## src/rtl/morse_pkg.sv

```systemverilog
// Shared definitions for the single-letter Morse transmitter: state encodings,
// letter codes, element kinds and per-phase unit counts.
package morse_pkg;

  localparam logic [2:0] IDLE  = 3'd0;
  localparam logic [2:0] MARK  = 3'd1;
  localparam logic [2:0] SPACE = 3'd2;
  localparam logic [2:0] LGAP  = 3'd3;
  localparam logic [2:0] DONE  = 3'd4;

  typedef enum logic [2:0] {
    StIdle  = IDLE,
    StMark  = MARK,
    StSpace = SPACE,
    StLgap  = LGAP,
    StDone  = DONE
  } state_e;

  localparam logic [4:0]
    LTR_A = 5'd0,  LTR_B = 5'd1,  LTR_C = 5'd2,  LTR_D = 5'd3,  LTR_E = 5'd4,
    LTR_F = 5'd5,  LTR_G = 5'd6,  LTR_H = 5'd7,  LTR_I = 5'd8,  LTR_J = 5'd9,
    LTR_K = 5'd10, LTR_L = 5'd11, LTR_M = 5'd12, LTR_N = 5'd13, LTR_O = 5'd14,
    LTR_P = 5'd15, LTR_Q = 5'd16, LTR_R = 5'd17, LTR_S = 5'd18, LTR_T = 5'd19,
    LTR_U = 5'd20, LTR_V = 5'd21, LTR_W = 5'd22, LTR_X = 5'd23, LTR_Y = 5'd24,
    LTR_Z = 5'd25;

  localparam logic DOT  = 1'b0;
  localparam logic DASH = 1'b1;

  localparam int unsigned UNITS_DOT   = 1;
  localparam int unsigned UNITS_DASH  = 3;
  localparam int unsigned UNITS_SPACE = 1;
  localparam int unsigned UNITS_LGAP  = 3;

endpackage

```

## src/rtl/morse_rom.sv

```systemverilog
// Letter code to Morse element table. pat[len-1] is the first element sent;
// codes outside A-Z return len = 0.
module morse_rom
  import morse_pkg::*;
(
  input  logic [4:0] code,
  output logic [2:0] len,
  output logic [3:0] pat
);

  always_comb begin
    len = 3'd0;
    pat = 4'b0000;
    case (code)
      LTR_A: {len, pat} = {3'd2, 4'b0001};
      LTR_B: {len, pat} = {3'd4, 4'b1000};
      LTR_C: {len, pat} = {3'd4, 4'b1010};
      LTR_D: {len, pat} = {3'd3, 4'b0100};
      LTR_E: {len, pat} = {3'd1, 4'b0000};
      LTR_F: {len, pat} = {3'd4, 4'b0010};
      LTR_G: {len, pat} = {3'd3, 4'b0110};
      LTR_H: {len, pat} = {3'd4, 4'b0000};
      LTR_I: {len, pat} = {3'd2, 4'b0000};
      LTR_J: {len, pat} = {3'd4, 4'b0111};
      LTR_K: {len, pat} = {3'd3, 4'b0101};
      LTR_L: {len, pat} = {3'd4, 4'b0100};
      LTR_M: {len, pat} = {3'd2, 4'b0011};
      LTR_N: {len, pat} = {3'd2, 4'b0010};
      LTR_O: {len, pat} = {3'd3, 4'b0111};
      LTR_P: {len, pat} = {3'd4, 4'b0110};
      LTR_Q: {len, pat} = {3'd4, 4'b1101};
      LTR_R: {len, pat} = {3'd3, 4'b0010};
      LTR_S: {len, pat} = {3'd3, 4'b0000};
      LTR_T: {len, pat} = {3'd1, 4'b0001};
      LTR_U: {len, pat} = {3'd3, 4'b0001};
      LTR_V: {len, pat} = {3'd4, 4'b0001};
      LTR_W: {len, pat} = {3'd3, 4'b0011};
      LTR_X: {len, pat} = {3'd4, 4'b1001};
      LTR_Y: {len, pat} = {3'd4, 4'b1011};
      LTR_Z: {len, pat} = {3'd4, 4'b1100};
      default: {len, pat} = {3'd0, 4'b0000};
    endcase
  end

endmodule

```

## src/rtl/morse_letter_tx.sv

```systemverilog
// Keys one latched letter out on tone as dots/dashes, then holds done until
// ack. Handshake mirrors the capture block so letters can be echoed.
module morse_letter_tx
  import morse_pkg::*;
#(
  parameter int unsigned UNIT_CYCLES = 6_000_000
) (
  input  logic       clk,
  input  logic       reset,
  input  logic       start,
  input  logic [4:0] c,
  input  logic       ack,
  output logic       tone,
  output logic       busy,
  output logic       done,
  output logic       err
);

  localparam int unsigned CW = $clog2(3 * UNIT_CYCLES);

  localparam logic [CW-1:0] LastDot   = CW'(UNITS_DOT * UNIT_CYCLES - 1);
  localparam logic [CW-1:0] LastDash  = CW'(UNITS_DASH * UNIT_CYCLES - 1);
  localparam logic [CW-1:0] LastSpace = CW'(UNITS_SPACE * UNIT_CYCLES - 1);
  localparam logic [CW-1:0] LastLgap  = CW'(UNITS_LGAP * UNIT_CYCLES - 1);

  state_e          state_q, state_d;
  logic [CW-1:0]   cnt_q, cnt_d;
  logic [1:0]      idx_q, idx_d;
  logic [2:0]      len_q, len_d;
  logic [3:0]      pat_q, pat_d;
  logic            err_q, err_d;

  logic [2:0]      rom_len;
  logic [3:0]      rom_pat;
  logic [1:0]      sel;
  logic            cur_dash;
  logic            last_elem;

  morse_rom u_rom (
    .code (c),
    .len  (rom_len),
    .pat  (rom_pat)
  );

  // Elements run from pat[len-1] down; mod-4 arithmetic keeps len = 4 correct.
  assign sel       = len_q[1:0] - 2'd1 - idx_q;
  assign cur_dash  = (pat_q[sel] == DASH);
  assign last_elem = ({1'b0, idx_q} == (len_q - 3'd1));

  always_comb begin
    state_d = state_q;
    cnt_d   = cnt_q + CW'(1);
    idx_d   = idx_q;
    len_d   = len_q;
    pat_d   = pat_q;
    err_d   = err_q;
    case (state_q)
      StIdle: begin
        cnt_d = '0;
        if (start) begin
          len_d   = rom_len;
          pat_d   = rom_pat;
          idx_d   = '0;
          err_d   = (rom_len == 3'd0);
          state_d = (rom_len == 3'd0) ? StDone : StMark;
        end
      end
      StMark: begin
        if (cnt_q == (cur_dash ? LastDash : LastDot)) begin
          cnt_d = '0;
          if (last_elem) begin
            state_d = StLgap;
          end else begin
            idx_d   = idx_q + 2'd1;
            state_d = StSpace;
          end
        end
      end
      StSpace: begin
        if (cnt_q == LastSpace) begin
          cnt_d   = '0;
          state_d = StMark;
        end
      end
      StLgap: begin
        if (cnt_q == LastLgap) begin
          cnt_d   = '0;
          state_d = StDone;
        end
      end
      StDone: begin
        cnt_d = '0;
        if (ack) state_d = StIdle;
      end
      default: begin
        cnt_d   = '0;
        state_d = StIdle;
      end
    endcase
  end

  always_ff @(posedge clk) begin
    if (!reset) begin
      state_q <= StIdle;
      cnt_q   <= '0;
      idx_q   <= '0;
      len_q   <= '0;
      pat_q   <= '0;
      err_q   <= 1'b0;
    end else begin
      state_q <= state_d;
      cnt_q   <= cnt_d;
      idx_q   <= idx_d;
      len_q   <= len_d;
      pat_q   <= pat_d;
      err_q   <= err_d;
    end
  end

  assign tone = (state_q == StMark);
  assign busy = (state_q != StIdle);
  assign done = (state_q == StDone);
  assign err  = done & err_q;

endmodule

```

## config.mk

```make
export PLATFORM = asap7
export DESIGN_NAME = morse_letter_tx
export DESIGN_NICKNAME = d
export VERILOG_FILES = /design/src/rtl/morse_pkg.sv /design/src/rtl/morse_rom.sv /design/src/rtl/morse_letter_tx.sv
export SDC_FILE = /design/constraint.sdc
export NUM_CORES = 1
export LEC_CHECK = 0
export BUFFER_PORTS_ARGS = -buffer_cell BUFx2_ASAP7_75t_R
export CAP_MARGIN = 20
export CORE_UTILIZATION = 40
export CORNER = TC
export CTS_CLUSTER_DIAMETER = 40
export CTS_CLUSTER_SIZE = 14
export DETAILED_ROUTE_END_ITERATION = 8
export SLEW_MARGIN = 30
export SYNTH_ARGS = -nofsm -noshare
export SYNTH_HDL_FRONTEND = slang
export SYNTH_SLANG_ARGS = --single-unit
```

## constraint.sdc

```tcl
# times in ps, capacitances in fF
create_clock -name clk -period 430 [get_ports clk]
set_input_delay 21.5 -clock clk [delete_from_list [all_inputs] [get_ports clk]]
set_output_delay 21.5 -clock clk [all_outputs]
set_load 2 [all_outputs]
```

## asap7_excerpts/config.mk

```make
# Some lines of asap7/config.mk
# A value set with ?= is a default, which the design's own settings replace.
export DONT_USE_CELLS          = *x1p*_ASAP7* *xp*_ASAP7*
export DONT_USE_CELLS          += SDF* ICG*
export MIN_ROUTING_LAYER       ?= M2
export MIN_CLK_ROUTING_LAYER   ?= M4
export MAX_ROUTING_LAYER       ?= M7
```

## asap7_excerpts/tech.lef

```lef
# Some lines of asap7/lef/asap7_tech_1x_201209.lef
LAYER M1
  TYPE ROUTING ;
  DIRECTION VERTICAL ;
  PITCH 0.036 ;
  WIDTH 0.018 ;
END M1
LAYER M2
  TYPE ROUTING ;
  DIRECTION HORIZONTAL ;
  WIDTH 0.018 ;
  PITCH 0.045 0.036 ;
END M2
LAYER M3
  TYPE ROUTING ;
  DIRECTION VERTICAL ;
  PITCH 0.036 ;
  WIDTH 0.018 ;
END M3
LAYER M4
  TYPE ROUTING ;
  DIRECTION HORIZONTAL ;
  PITCH 0.048 ;
  WIDTH 0.024 ;
END M4
LAYER M5
  TYPE ROUTING ;
  DIRECTION VERTICAL ;
  PITCH 0.048 ;
  WIDTH 0.024 ;
END M5
LAYER M6
  TYPE ROUTING ;
  DIRECTION HORIZONTAL ;
  PITCH 0.064 ;
  WIDTH 0.032 ;
END M6
LAYER M7
  TYPE ROUTING ;
  DIRECTION VERTICAL ;
  PITCH 0.064 ;
  WIDTH 0.032 ;
  TYPE ROUTING ;
  DIRECTION VERTICAL ;
END M7
# Some lines of asap7/lef/asap7sc7p5t_28_R_1x_220121a.lef
SITE asap7sc7p5t
  CLASS CORE ;
  SIZE 0.054 BY 0.270 ;
END asap7sc7p5t
```

## asap7_excerpts/setRC.tcl

```tcl
# Some lines of asap7/setRC.tcl
# Resistance in kohm and capacitance in fF, per um of wire. Final timing uses extracted values instead.
set_layer_rc -layer M2 -resistance 4.62311E-02 -capacitance 1.84542E-01
set_layer_rc -layer M3 -resistance 3.63251E-02 -capacitance 1.53955E-01
set_layer_rc -layer M4 -resistance 2.03083E-02 -capacitance 1.89434E-01
set_layer_rc -layer M5 -resistance 1.93005E-02 -capacitance 1.71593E-01
set_layer_rc -layer M6 -resistance 1.18619E-02 -capacitance 1.76146E-01
set_layer_rc -layer M7 -resistance 1.25311E-02 -capacitance 1.47030E-01
set_wire_rc -signal -resistance 3.23151E-02 -capacitance 1.73323E-01
set_wire_rc -clock -resistance 5.13971E-02 -capacitance 1.44549E-01
```

## asap7_excerpts/cells.lib

```liberty
/* Parts of the Liberty data used for synthesis and timing (excerpt, values as in the source). It
   holds, for a selection of cell families, the type with the most total area after synthesis (run
   1). It also covers part of the worst setup path after layout (run 1). Delay tables are given for
   some arcs of that path. Where several tables fit an arc's edges, the slowest sets its delay;
   tables that set no delay on this path are left out. Units and nominal conditions, the same in
   each file, are given once. Everything else is left out. */
/* asap7/lib/NLDM/asap7sc7p5t_OA_RVT_TT_nldm_211120.lib.gz */
library (asap7sc7p5t_OA_RVT_TT_nldm_211120) {
  delay_model : table_lookup;
  capacitive_load_unit (1,ff);
  leakage_power_unit : "1pW";
  time_unit : "1ps";
  voltage_unit : "1V";
  nom_temperature : 25;
  nom_voltage : 0.7;
  operating_conditions (PVT_0P7V_25C) {
    process : 1;
    temperature : 25;
    voltage : 0.7;
  }
  cell (OA211x2_ASAP7_75t_R) {
    area : 0.11664;
    leakage_power () {
      value : 158.446;
    }
    pin (Y) {
      direction : output;
      function : "(A1 * B * C) + (A2 * B * C)";
    }
    pin (A1) {
      direction : input;
      capacitance : 0.488092;
      rise_capacitance : 0.483123;
      fall_capacitance : 0.488092;
    }
    pin (A2) {
      direction : input;
      capacitance : 0.516908;
      rise_capacitance : 0.516651;
      fall_capacitance : 0.516908;
    }
    pin (B) {
      direction : input;
      capacitance : 0.393812;
      rise_capacitance : 0.393812;
      fall_capacitance : 0.387549;
    }
    pin (C) {
      direction : input;
      capacitance : 0.404454;
      rise_capacitance : 0.404454;
      fall_capacitance : 0.395856;
    }
  }
}
/* asap7/lib/NLDM/asap7sc7p5t_SEQ_RVT_TT_nldm_220123.lib */
library (asap7sc7p5t_SEQ_RVT_TT_nldm_220123) {
  cell (DFFHQNx1_ASAP7_75t_R) {
    area : 0.2916;
    leakage_power () {
      value : 229.737;
    }
    pin (QN) {
      direction : output;
      function : "IQN";
    }
    pin (CLK) {
      direction : input;
      capacitance : 0.474736;
      rise_capacitance : 0.474467;
      fall_capacitance : 0.474736;
    }
    pin (D) {
      direction : input;
      capacitance : 0.558822;
      rise_capacitance : 0.558822;
      fall_capacitance : 0.555706;
    }
    ff (IQN,IQNN) {
      clocked_on : "CLK";
      next_state : "!D";
    }
  }
}
/* asap7/lib/NLDM/asap7sc7p5t_SIMPLE_RVT_TT_nldm_211120.lib.gz */
library (asap7sc7p5t_SIMPLE_RVT_TT_nldm_211120) {
  lu_table_template (delay_template_7x7_x1) {
    variable_1 : input_net_transition;
    variable_2 : total_output_net_capacitance;
  }
  cell (AND3x1_ASAP7_75t_R) {
    area : 0.08748;
    leakage_power () {
      value : 100.76;
    }
    pin (Y) {
      direction : output;
      function : "(A * B * C)";
    }
    pin (A) {
      direction : input;
      capacitance : 0.589755;
      rise_capacitance : 0.589102;
      fall_capacitance : 0.589755;
    }
    pin (B) {
      direction : input;
      capacitance : 0.553015;
      rise_capacitance : 0.553015;
      fall_capacitance : 0.541101;
    }
    pin (C) {
      direction : input;
      capacitance : 0.55229;
      rise_capacitance : 0.55229;
      fall_capacitance : 0.539277;
    }
  }
  cell (NAND2x1_ASAP7_75t_R) {
    area : 0.08748;
    leakage_power () {
      value : 91.2355;
    }
    pin (Y) {
      direction : output;
      function : "(!A) + (!B)";
    }
    pin (A) {
      direction : input;
      capacitance : 0.990183;
      rise_capacitance : 0.990183;
      fall_capacitance : 0.953971;
    }
    pin (B) {
      direction : input;
      capacitance : 0.990331;
      rise_capacitance : 0.988843;
      fall_capacitance : 0.990331;
    }
  }
  cell (OR3x1_ASAP7_75t_R) {
    area : 0.08748;
    leakage_power () {
      value : 98.7865;
    }
    pin (Y) {
      direction : output;
      function : "(A) + (B) + (C)";
    }
    pin (A) {
      direction : input;
      capacitance : 0.591509;
      rise_capacitance : 0.591509;
      fall_capacitance : 0.589412;
    }
    pin (B) {
      direction : input;
      capacitance : 0.553062;
      rise_capacitance : 0.541743;
      fall_capacitance : 0.553062;
    }
    pin (C) {
      direction : input;
      capacitance : 0.553348;
      rise_capacitance : 0.540973;
      fall_capacitance : 0.553348;
    }
  }
  cell (OR5x1_ASAP7_75t_R) {
    area : 0.11664;
    pin (Y) {
      direction : output;
      function : "(A) + (B) + (C) + (D) + (E)";
      timing () {
        related_pin : "C";
        timing_sense : positive_unate;
        timing_type : combinational;
        cell_fall (delay_template_7x7_x1) {
          index_1 ("5, 10, 20, 40, 80, 160, 320");
          index_2 ("0.72, 1.44, 2.88, 5.76, 11.52, 23.04, 46.08");
          values ( \
            "43.0348, 47.5751, 54.8242, 66.6973, 87.219, 125.387, 200.241", \
            "44.1317, 48.6544, 55.9246, 67.7961, 88.3239, 126.508, 201.35", \
            "46.1618, 50.6988, 57.9767, 69.8347, 90.3825, 128.526, 203.373", \
            "50.0224, 54.5835, 61.8386, 73.7033, 94.2386, 132.428, 207.255", \
            "56.4011, 61.1034, 68.5777, 80.5696, 101.269, 139.418, 214.275", \
            "65.8652, 70.776, 78.4537, 90.8087, 111.851, 150.493, 225.353", \
            "80.3674, 85.7189, 93.9004, 106.673, 128.13, 166.921, 242.318" \
          );
        }
      }
    }
    pin (A) {
      direction : input;
      capacitance : 0.516661;
      rise_capacitance : 0.516661;
      fall_capacitance : 0.515297;
    }
    pin (B) {
      direction : input;
      capacitance : 0.469667;
      rise_capacitance : 0.458156;
      fall_capacitance : 0.469667;
    }
    pin (C) {
      direction : input;
      capacitance : 0.468006;
      rise_capacitance : 0.456165;
      fall_capacitance : 0.468006;
    }
    pin (D) {
      direction : input;
      capacitance : 0.468636;
      rise_capacitance : 0.457041;
      fall_capacitance : 0.468636;
    }
    pin (E) {
      direction : input;
      capacitance : 0.505944;
      rise_capacitance : 0.493509;
      fall_capacitance : 0.505944;
    }
  }
  cell (XOR2x2_ASAP7_75t_R) {
    area : 0.16038;
    pin (Y) {
      direction : output;
      function : "(A * !B) + (!A * B)";
      timing () {
        related_pin : "B";
        timing_sense : negative_unate;
        timing_type : combinational;
        when : "A";
        cell_rise (delay_template_7x7_x1) {
          index_1 ("5, 10, 20, 40, 80, 160, 320");
          index_2 ("1.44, 2.88, 5.76, 11.52, 23.04, 46.08, 92.16");
          values ( \
            "32.5345, 36.3248, 42.84, 54.7157, 77.7193, 123.356, 214.509", \
            "34.2749, 38.0655, 44.5554, 56.4433, 79.4343, 125.095, 216.234", \
            "37.7394, 41.5295, 48.0387, 59.902, 82.9035, 128.555, 219.702", \
            "43.6157, 47.4716, 53.9766, 65.8144, 88.7999, 134.452, 225.6", \
            "52.0016, 55.7896, 62.2897, 74.1808, 97.1982, 142.854, 233.986", \
            "63.9462, 67.7605, 74.2719, 86.1931, 109.219, 154.952, 246.014", \
            "81.2097, 85.0174, 91.5746, 103.507, 126.559, 172.199, 263.328" \
          );
        }
      }
    }
    pin (A) {
      direction : input;
      capacitance : 0.920837;
      rise_capacitance : 0.839147;
      fall_capacitance : 0.920837;
    }
    pin (B) {
      direction : input;
      capacitance : 0.972031;
      rise_capacitance : 0.972031;
      fall_capacitance : 0.964337;
    }
  }
}
```

Cells and area after synthesis (run 1), for the excerpt's cell types --
Cells by type:
- DFFHQNx1 | number 38, area of all instances 11.081 sq um
- AND3x1 | number 30, area of all instances 2.624 sq um
- NAND2x1 | number 29, area of all instances 2.537 sq um
- OA211x2 | number 17, area of all instances 1.983 sq um
- OR3x1 | number 18, area of all instances 1.575 sq um
- XOR2x2 | number 7, area of all instances 1.123 sq um
- OR5x1 | number 3, area of all instances 0.350 sq um
- types not in the excerpt (22) | number 131, area of all instances 12.218 sq um
- all cells | number 273, area of all instances 33.490 sq um

Cell delays on the worst setup path of the routed design (run 1) --
With extracted wires. A load is pins plus wire; the timer also models wire resistance, so a delay can differ from the table's value at that load.
Start of the path: kind register -> register, clock arrival at the launching flip-flop 54.2 ps
Arcs:
- DFFHQNx1 | timing arc CLK->QN, edge in and out rise->fall, input wire delay 0.0 ps, slew at the input 37.7 ps, fanout 3, output load 2.60 fF, arc delay 67.1 ps, output arrival 121.3 ps
- OR5x1 | timing arc C->Y, edge in and out fall->fall, input wire delay 0.4 ps, slew at the input 33.8 ps, fanout 2, output load 1.41 fF, arc delay 53.1 ps, output arrival 174.8 ps
- OR4x1 | timing arc C->Y, edge in and out fall->fall, input wire delay 0.2 ps, slew at the input 21.4 ps, fanout 2, output load 1.57 fF, arc delay 43.9 ps, output arrival 218.9 ps
- OR5x1 | timing arc D->Y, edge in and out fall->fall, input wire delay 0.2 ps, slew at the input 20.6 ps, fanout 4, output load 3.04 fF, arc delay 60.3 ps, output arrival 279.4 ps
- OR3x1 | timing arc C->Y, edge in and out fall->fall, input wire delay 0.2 ps, slew at the input 33.7 ps, fanout 4, output load 3.18 fF, arc delay 44.2 ps, output arrival 323.9 ps
- OR3x1 | timing arc C->Y, edge in and out fall->fall, input wire delay 0.3 ps, slew at the input 29.4 ps, fanout 4, output load 3.35 fF, arc delay 43.9 ps, output arrival 368.1 ps
- OR3x1 | timing arc C->Y, edge in and out fall->fall, input wire delay 0.4 ps, slew at the input 30.6 ps, fanout 2, output load 1.63 fF, arc delay 37.4 ps, output arrival 406.0 ps
- XOR2x2 | timing arc B->Y, edge in and out fall->rise, input wire delay 0.1 ps, slew at the input 19.0 ps, fanout 1, output load 1.03 fF, arc delay 36.3 ps, output arrival 442.4 ps
- AND2x4 | timing arc B->Y, edge in and out rise->rise, input wire delay 0.1 ps, slew at the input 11.1 ps, fanout 1, output load 0.60 fF, arc delay 17.7 ps, output arrival 460.1 ps
End of the path: data arrival time 460.2 ps, required time 472.8 ps, path slack 12.6 ps

==> results of run 1 <==
==> metal layers <==
metal	up-vias	track usage (%)	wire length, um
M7	-	0	0
M4	9	1.862	33
M2	1304	13.86	249
M1	1006	-	-
M3	78	11.35	273
M5	0	1.594	10
M6	0	0	0
==> worst paths after layout <==
check            from        end  slack (ps)  depth (start not counted)
min             reset      err_q          11                          3
max reg2reg  cnt_q[2]  cnt_q[24]          13                          8
min reg2reg  pat_q[0]   pat_q[0]          60                          1
max          cnt_q[2]  cnt_q[24]          13                          8
==> layout make-up <==
type                    instances  area, um^2  share of cell area, %
clock buffers                   8       1.123                  2.991
inverters                      27       1.181                  3.147
multi-input cells             199       20.57                  54.82
flip-flops and latches         38       11.08                  29.53
well taps                      66       1.925                  5.128
repair buffers                 21       1.648                  4.390
==> kinds of logic after synthesis <==
kind of cell,count (synthesis),share of synthesized area [%]
AO/OA/AOI/OAI,60,21.33
flip-flops,38,33.09
AND/OR/NAND/NOR,127,34.35
buffers and inverters,36,5.485
XOR/XNOR,12,5.747
==> stage by stage <==
step | total power (uW) | hold WS [ps] | worst slack [ps]
floorplan | 244.0 | 32.28 | 6.599
global placement | 260.7 | 60.42 | 23.64
detailed placement | 261.1 | 60.45 | 19.95
CTS | 343.0 | 11.85 | 12.76
global route | 354.2 | 9.430 | 0.8451
finish | 341.5 | 10.99 | 12.60
==> placed cells by master (no fill, tap or decap), types with 2 or more instances in the layout <==
cell type / n
AOI21x1_ASAP7_75t_R: 2
AO21x1_ASAP7_75t_R: 10
XOR2x2_ASAP7_75t_R: 7
AND3x1_ASAP7_75t_R: 30
AOI221x1_ASAP7_75t_R: 2
XNOR2x2_ASAP7_75t_R: 5
AO221x1_ASAP7_75t_R: 5
OR2x2_ASAP7_75t_R: 8
INVx1_ASAP7_75t_R: 27
NOR2x1_ASAP7_75t_R: 10
BUFx2_ASAP7_75t_R: 18
DFFHQNx1_ASAP7_75t_R: 38
OAI21x1_ASAP7_75t_R: 7
BUFx3_ASAP7_75t_R: 8
AND2x2_ASAP7_75t_R: 16
OA21x2_ASAP7_75t_R: 8
OA211x2_ASAP7_75t_R: 17
OR3x1_ASAP7_75t_R: 18
OR5x1_ASAP7_75t_R: 3
NAND2x1_ASAP7_75t_R: 29
AO32x1_ASAP7_75t_R: 5
OR4x1_ASAP7_75t_R: 4
AND4x1_ASAP7_75t_R: 6
==> flip-flops by register name (all words and copies together), names as in the netlist <==
signal / cells
idx_q: 2
len_q: 3
cnt_q: 25
err_q: 1
pat_q: 4
state_q: 3
==> worst max-delay path: stages (launching register included) <==
cell and delay, ps:
DFFHQNx1_ASAP7_75t_R 67, OR5x1_ASAP7_75t_R 53, OR4x1_ASAP7_75t_R 44, OR5x1_ASAP7_75t_R 60, OR3x1_ASAP7_75t_R 44, OR3x1_ASAP7_75t_R 44
OR3x1_ASAP7_75t_R 37, XOR2x2_ASAP7_75t_R 36, AND2x4_ASAP7_75t_R 18
==> power by group through the flow <==
stage	clock, uW	combinational [uW]	sequential (uW)
finish	85.5	121	135
global route	90.1	128	136
CTS	86.5	122	135
detailed placement	0	121	140
global placement	0	121	140
floorplan	0	105	139
==> repair_timing <==
action,in CTS,in global routing
setup buffers,0,0
hold buffers,1,0
hold endpoints to repair,2,0
==> impl.org, run 1 <==
** Power and ir drop
- The analysis attributes to cell leakage a power of 0.03244 uW.
- Per report_power, the clock group accounts for 25.1% of the total.
- Combinational fraction of design power :: 35.4%
- Dividing total power by cell area gives a power density of 9100 mW/mm^2.
- Sequential cells burn 39.5% of the power.
- Share of total power consumed by net switching :: 32.25%
- Cell Int Power :: 231.3 uW
- IR analysis of the VDD net gives a maximum drop of 2.798 mV.
- Switching Power :: 110.1 uW

** Die
- In this run the standard cell core region covers 80.83 um^2.
- Standard-cell rows :: 33
- The die covers 124.3 um^2.
- During I/O placement, the number of pins put on the boundary was 13.
- From left edge to right edge, the die measures 11.15 um.
- Effective utilization at floorplan :: 41.43%
- In this run the vertical extent of the chip is 11.15 um.

** Route
- Iteration-0 DRC Markers :: 45
- For this block, the routed nets add up to 565 um of wire.
- The first detailed-routing pass took 4 iterations.
- Total number of vias :: 2,397
- Final antenna-violating net count :: 0
- For this run, design rule violations remaining after detail routing come to 0.
- WL per Instance :: 1.574 um
- Dividing the detail-routed via count by the number of cells gives 6.677.

** Clock tree
- Number of gates resized after cts :: 0
- Clk slew on worst S/H paths :: 38 ps
- The H-tree was split into 2 levels.
- TritonCTS built the clock tree.
- Counting along the longest clock path gives a buffer depth of 2.
- The tree is rooted in a BUFx2_ASAP7_75t_R.
- For this design, the sink count on the clock tree is 38.
- The clock reaches the later pin of the worst-skew pair after 55 ps.
- Number of buffers created by CTS :: 5

** Global routing
- Via count of the first global-routing pass :: 2,208
- Largest net degree at the start of global routing :: 26
- The first global-routing pass estimated 968 um of wire.
- Total routing usage reported by global routing :: 5.898%
- Global route total overflow :: 0

** Timing
- Count of final setup violators :: 0
- Setup_tns :: 0 ps
- RSZ-0062 raised after global routing :: false
- After layout, the worst path uses 97.07% of the clock period.
- Measured against its own limit, the worst slew margin works out to 76.08%.
- The routed design could run at a clock period as short as 417.4 ps.
- The clock arrives with 5.617 ps of skew.
- The number of slew-limit violations in the final report came to 0.
- Slew at the pin closest to its max-slew limit :: 76.53 ps
- The total count of hold-check failures in the final report was 0.
- Timing would allow up to 2396 MHz.

** Logic synthesis
- Area of the mapped netlist :: 33.49 um^2
- The synthesized design contains 38 register bits.
- Net count after synthesis :: 282
- For this run, the number of Yosys warnings is 1.
- Summed over all instances, the cell type with the most area after synthesis is DFFHQNx1_ASAP7_75t_R.
- After synthesis, the netlist uses 29 different library cells.
- Count of mapped cells out of synthesis :: 273
- Of the post-synthesis cell area, the dominant cell type holds 33.09%.
- Sequential-to-total area share from yosys stat :: 33.09%
- Library cell with the highest instance count after synthesis :: DFFHQNx1_ASAP7_75t_R
- Synthesized area per cell :: 0.1227 um^2
- Dominant cells by area after synthesis :: DFFHQNx1_ASAP7_75t_R, AND3x1_ASAP7_75t_R, NAND2x1_ASAP7_75t_R
- Async set or reset register ratio after synthesis :: 0%
- After synthesis, the most frequently instantiated cells are DFFHQNx1_ASAP7_75t_R, AND3x1_ASAP7_75t_R, NAND2x1_ASAP7_75t_R, INVx1_ASAP7_75t_R, OR3x1_ASAP7_75t_R.
- Primary flip-flop cell chosen by synthesis mapping :: DFFHQNx1_ASAP7_75t_R

** Place
- Routability-driven placement finished with a final weighted congestion of 0.5382.
- Total of buffers placed on input and output ports :: 12
- Placed cell areas :: 36.33 um^2
- Detailed placement ended at an HPWL of 418.3 um.
- Number of placed instances, taps included :: 350

** Layout
- Final core occ :: 46.43%
- Fraction of layout cells with a size suffix above 1 :: 31.74%
- Relative to the synthesized area, the layout overhead comes to 12.06%.
- Final std cells w/o fill :: 359
- Final std cell area, no fill :: 37.53 um^2
- Antenna Diode Count :: 0
- Fill cell instance count of the final layout :: 441
- For this run, the post-layout net count is 301.

** Critical path
- Worst setup EP type :: register
- Required time of the critical path :: 473 ps
- Of all nets on the critical path, the largest fanout is 4.
- Critical Path Start Type :: register
- Type of the setup path with the least slack :: register to register
- Data arrives at the worst endpoint at 460 ps.

** Run
- Number of violations of the max-capacitance limit :: 0

** Worst hold path
- Hold WC Path Type :: input port to register

** Outcome
- Run status :: finished, final reports clean
(Power assumes the default switching activity.)
==> run 2: changes to the inputs <==
CORE_UTILIZATION = 45   (was 40)
CTS_BUF_LIST = BUFx8_ASAP7_75t_R   (was default)
PLACE_DENSITY = 0.66   (was default)
==> impl.org, run 2 (synthesis results as in run 1) <==
** Timing
- The total count of hold-check failures in the final report came to 0.
- The worst path uses 95.09% of the clock period.
- The number of slew-limit violations in the final report is 0.
- Derived from the worst setup path, the maximum achievable clock frequency is 2446 MHz.
- Setup violations remaining at the end of the flow were counted as 0.
- Setup total negative slack on the finished layout was measured at 0 ps.
- Relative slew margins :: 76.04%
- Across the routed clock network, the largest skew measured is 2.192 ps.
- Post-route minimum period :: 408.9 ps
- Setup repair after global routing left no endpoint under its margin.
- On the final layout, the worst hold slack is 7.537 ps.
- For the pin with the worst max-slew slack, the measured transition is 76.68 ps.

** Die
- After floorplanning, the core was sized to cover 71.86 um^2.
- Number of I/O pins :: 13
- Total Die Area :: 112.9 um^2
- Standard-cell rows :: 31
- The die is 10.63 um wide.
- Effective utilization at floorplan :: 46.60%
- In this run the vertical extent of the chip is 10.63 um.

** Critical path
- Beginning of the worst register-to-register path :: cnt_q[2]
- At the worst endpoint, the arrival time is 446 ps.
- Required time of the critical path :: 467 ps
- Among the stages of the critical path, the cell type that occurs most often is OR3x1_ASAP7_75t_R.
- The worst setup path is captured at a register.
- Critical path origin :: cnt_q[2]
- Walking the worst path, the cells encountered are OR5x1, OR4x1, OR5x1, OR3x1, OR3x1, OR3x1, XOR2x2, AND2x4.
- Measured in cells, the most critical reg-to-reg path has a length of 8.
- Destination of the critical timing path :: cnt_q[24]
- By startpoint and endpoint, the worst setup path is classified as register to register.
- Critical Path Start Type :: register
- In this run the worst path has a maximum fanout of 4.
- Critical-path cell with the highest stage delay :: DFFHQNx1_ASAP7_75t_R
- On the worst path, the slowest cell contributes a delay of 61 ps.
- Setup slack on the worst flop-to-flop path :: 21 ps
- Capture instance of the worst register-to-register path :: cnt_q[24]

** Route
- Total number of vias :: 2,378
- Routed length on M2 :: 245 um
- Initial DRT Pass Iterations :: 4
- Remaining DRCs :: 0
- Using the TritonRoute via totals, the vias-per-cell ratio works out to 6.737.
- Final antenna-violating net count :: 0
- DR WL M3 :: 253 um
- Dividing the detail-routed wire length by the instance count gives 1.552 um.
- Iteration-0 DRC Markers :: 64
- The routed design uses 39 um of M4 wire.
- Wires add up to 548 um.

** Worst hold path
- Number of cells on the worst hold path :: 2
- The worst hold path belongs to the class input port to register.
- The worst hold path begins at reset.

** Power and ir drop
- In this run the static leakage power is 0.03214 uW.
- Internal power comes to 226.8 uW.
- VDD sags by at most 1.861 mV.
- Power per cell area :: 9133 mW/mm^2
- Share of total power consumed by net switching :: 33.34%
- The clock network accounts for 24.4% of the total power.
- Per report_power, the combinational group accounts for 35.5% of the total.
- Per report_power, the sequential group accounts for 40.1% of the total.
- Switching Power :: 113.4 uW

** Global routing
- Across every metal layer, demand over resource in global routing totals 6.172%.
- Summed over all layers, the global routing overflow is 0.
- Largest net degree at the start of global routing :: 26
- Via count of the first global-routing pass :: 2,191
- The first global-routing pass estimated 920 um of wire.

** Layout
- Antenna Diode Count :: 0
- Leaving out fill and tap cells, the most frequent cell in the layout is DFFHQNx1_ASAP7_75t_R.
- Area added between synthesis and finish :: 11.23%
- Commonest non-fill, non-tap cells in the layout :: DFFHQNx1_ASAP7_75t_R, AND3x1_ASAP7_75t_R, NAND2x1_ASAP7_75t_R
- Leading registers by flop count :: cnt_q x25, pat_q x4
- Fraction of layout cells with a size suffix above 1 :: 31.27%
- Final std cell area, no fill :: 37.25 um^2
- Final core occ :: 51.84%
- Counting the fill cells in the layout gives 384.
- At the end of the flow, the number of nets in the layout was 299.
- Reg with most FFs :: cnt_q
- The register with the most flip-flops in the layout has 25 of them.

** Clock tree
- TritonCTS built the clock tree.
- In this run the post-CTS setup repair buffer count came out at 0.
- Clock latency on the worst-skew pair, taken at its later pin, is 48 ps.
- After clock tree synthesis, the clock-pin slew on the worst setup and hold paths is 17 ps.
- Number of gates resized after cts :: 0
- Buffer cell driving the clock tree root :: BUFx8_ASAP7_75t_R
- Hold repair after CTS inserted 0 buffers.
- Buffers inserted during clock tree synthesis total 5.
- Buffers from clock root to sink, at most :: 2
- The H-tree generated during clock tree synthesis spans 2 levels.
- Count of clock tree sinks :: 38

** Outcome
- Run status :: finished, final reports clean

** Place
- Estimated wirelength of the detail-placed design :: 395.9 um
- Total of buffers placed on input and output ports :: 12
- The placed instances occupy a cell area of 36.13 um^2.
- The congestion estimate from routability-driven global placement came to 0.5355.

** Run
- Across the run, the number of max-cap violations was 0.
==> run 2: cell types whose count changed in the layout (fill, tap and decap cells not counted) <==
cell	before	now
BUFx2_ASAP7_75t_R	18	12
BUFx8_ASAP7_75t_R	0	5
INVx3_ASAP7_75t_R	0	2
BUFx10_ASAP7_75t_R	1	0
BUFx24_ASAP7_75t_R	1	0
BUFx3_ASAP7_75t_R	8	7
BUFx4f_ASAP7_75t_R	1	0
INVx5_ASAP7_75t_R	0	1
==> run 2: area by class of cell <==
class                           count  area [um^2]  share of cell area (%)
Clock buffer                        5       0.8748                   2.348
Clock inverter                      3       0.2479                  0.6654
Sequential cell                    38        11.08                   29.75
Tap cell                           62        1.808                   4.853
Timing Repair Buffer               19        1.487                   3.992
Multi-Input combinational cell    199        20.57                   55.23
Inverter                           27        1.181                   3.170
==> run 2: worst min path at each step <==
stage	slack, ps	endpoint
finish	8	err_q
global route	8	err_q
CTS	8	err_q
detailed placement	61	pat_q[0]
global placement	60	pat_q[0]
floorplan	32	idx_q[0]
==> run 2: metal layers <==
metal,vias up,track usage [%],share of wire (%)
M7,-,0,0
M6,0,0,0
M5,0,2.152,1.8
M4,10,1.488,7.1
M3,101,11.75,46
M2,1265,14.64,45
M1,1002,-,-
==> run 2: metrics by stage <==
| stage | total power, uW | worst slack, ps | std cells |
|---|---|---|---|
| finish | 340.2 | 21.10 | 353 |
| global route | 351.1 | 10.65 | 353 |
| CTS | 341.6 | 20.79 | 353 |
| detailed placement | 260.8 | 21.15 | 345 |
| global placement | 260.3 | 23.69 | 345 |
| floorplan | 244.0 | 6.599 | 273 |
==> run 2: worst max-delay path: cells and delay by family (launching register included) <==
kind,cells,cell delay (ps)
XOR/XNOR,1,37
AND/OR/NAND/NOR,7,300
flip-flops,1,61
==> run 2: power groups by stage <==
| stage | registers [uW] | logic [uW] | clock network [uW] |
|---|---|---|---|
| after floorplan | 139 | 105 | 0 |
| after global placement | 140 | 120 | 0 |
| after detailed placement | 140 | 121 | 0 |
| after CTS | 136 | 121 | 84.1 |
| after global routing | 137 | 127 | 86.6 |
| final | 136 | 121 | 83.0 |
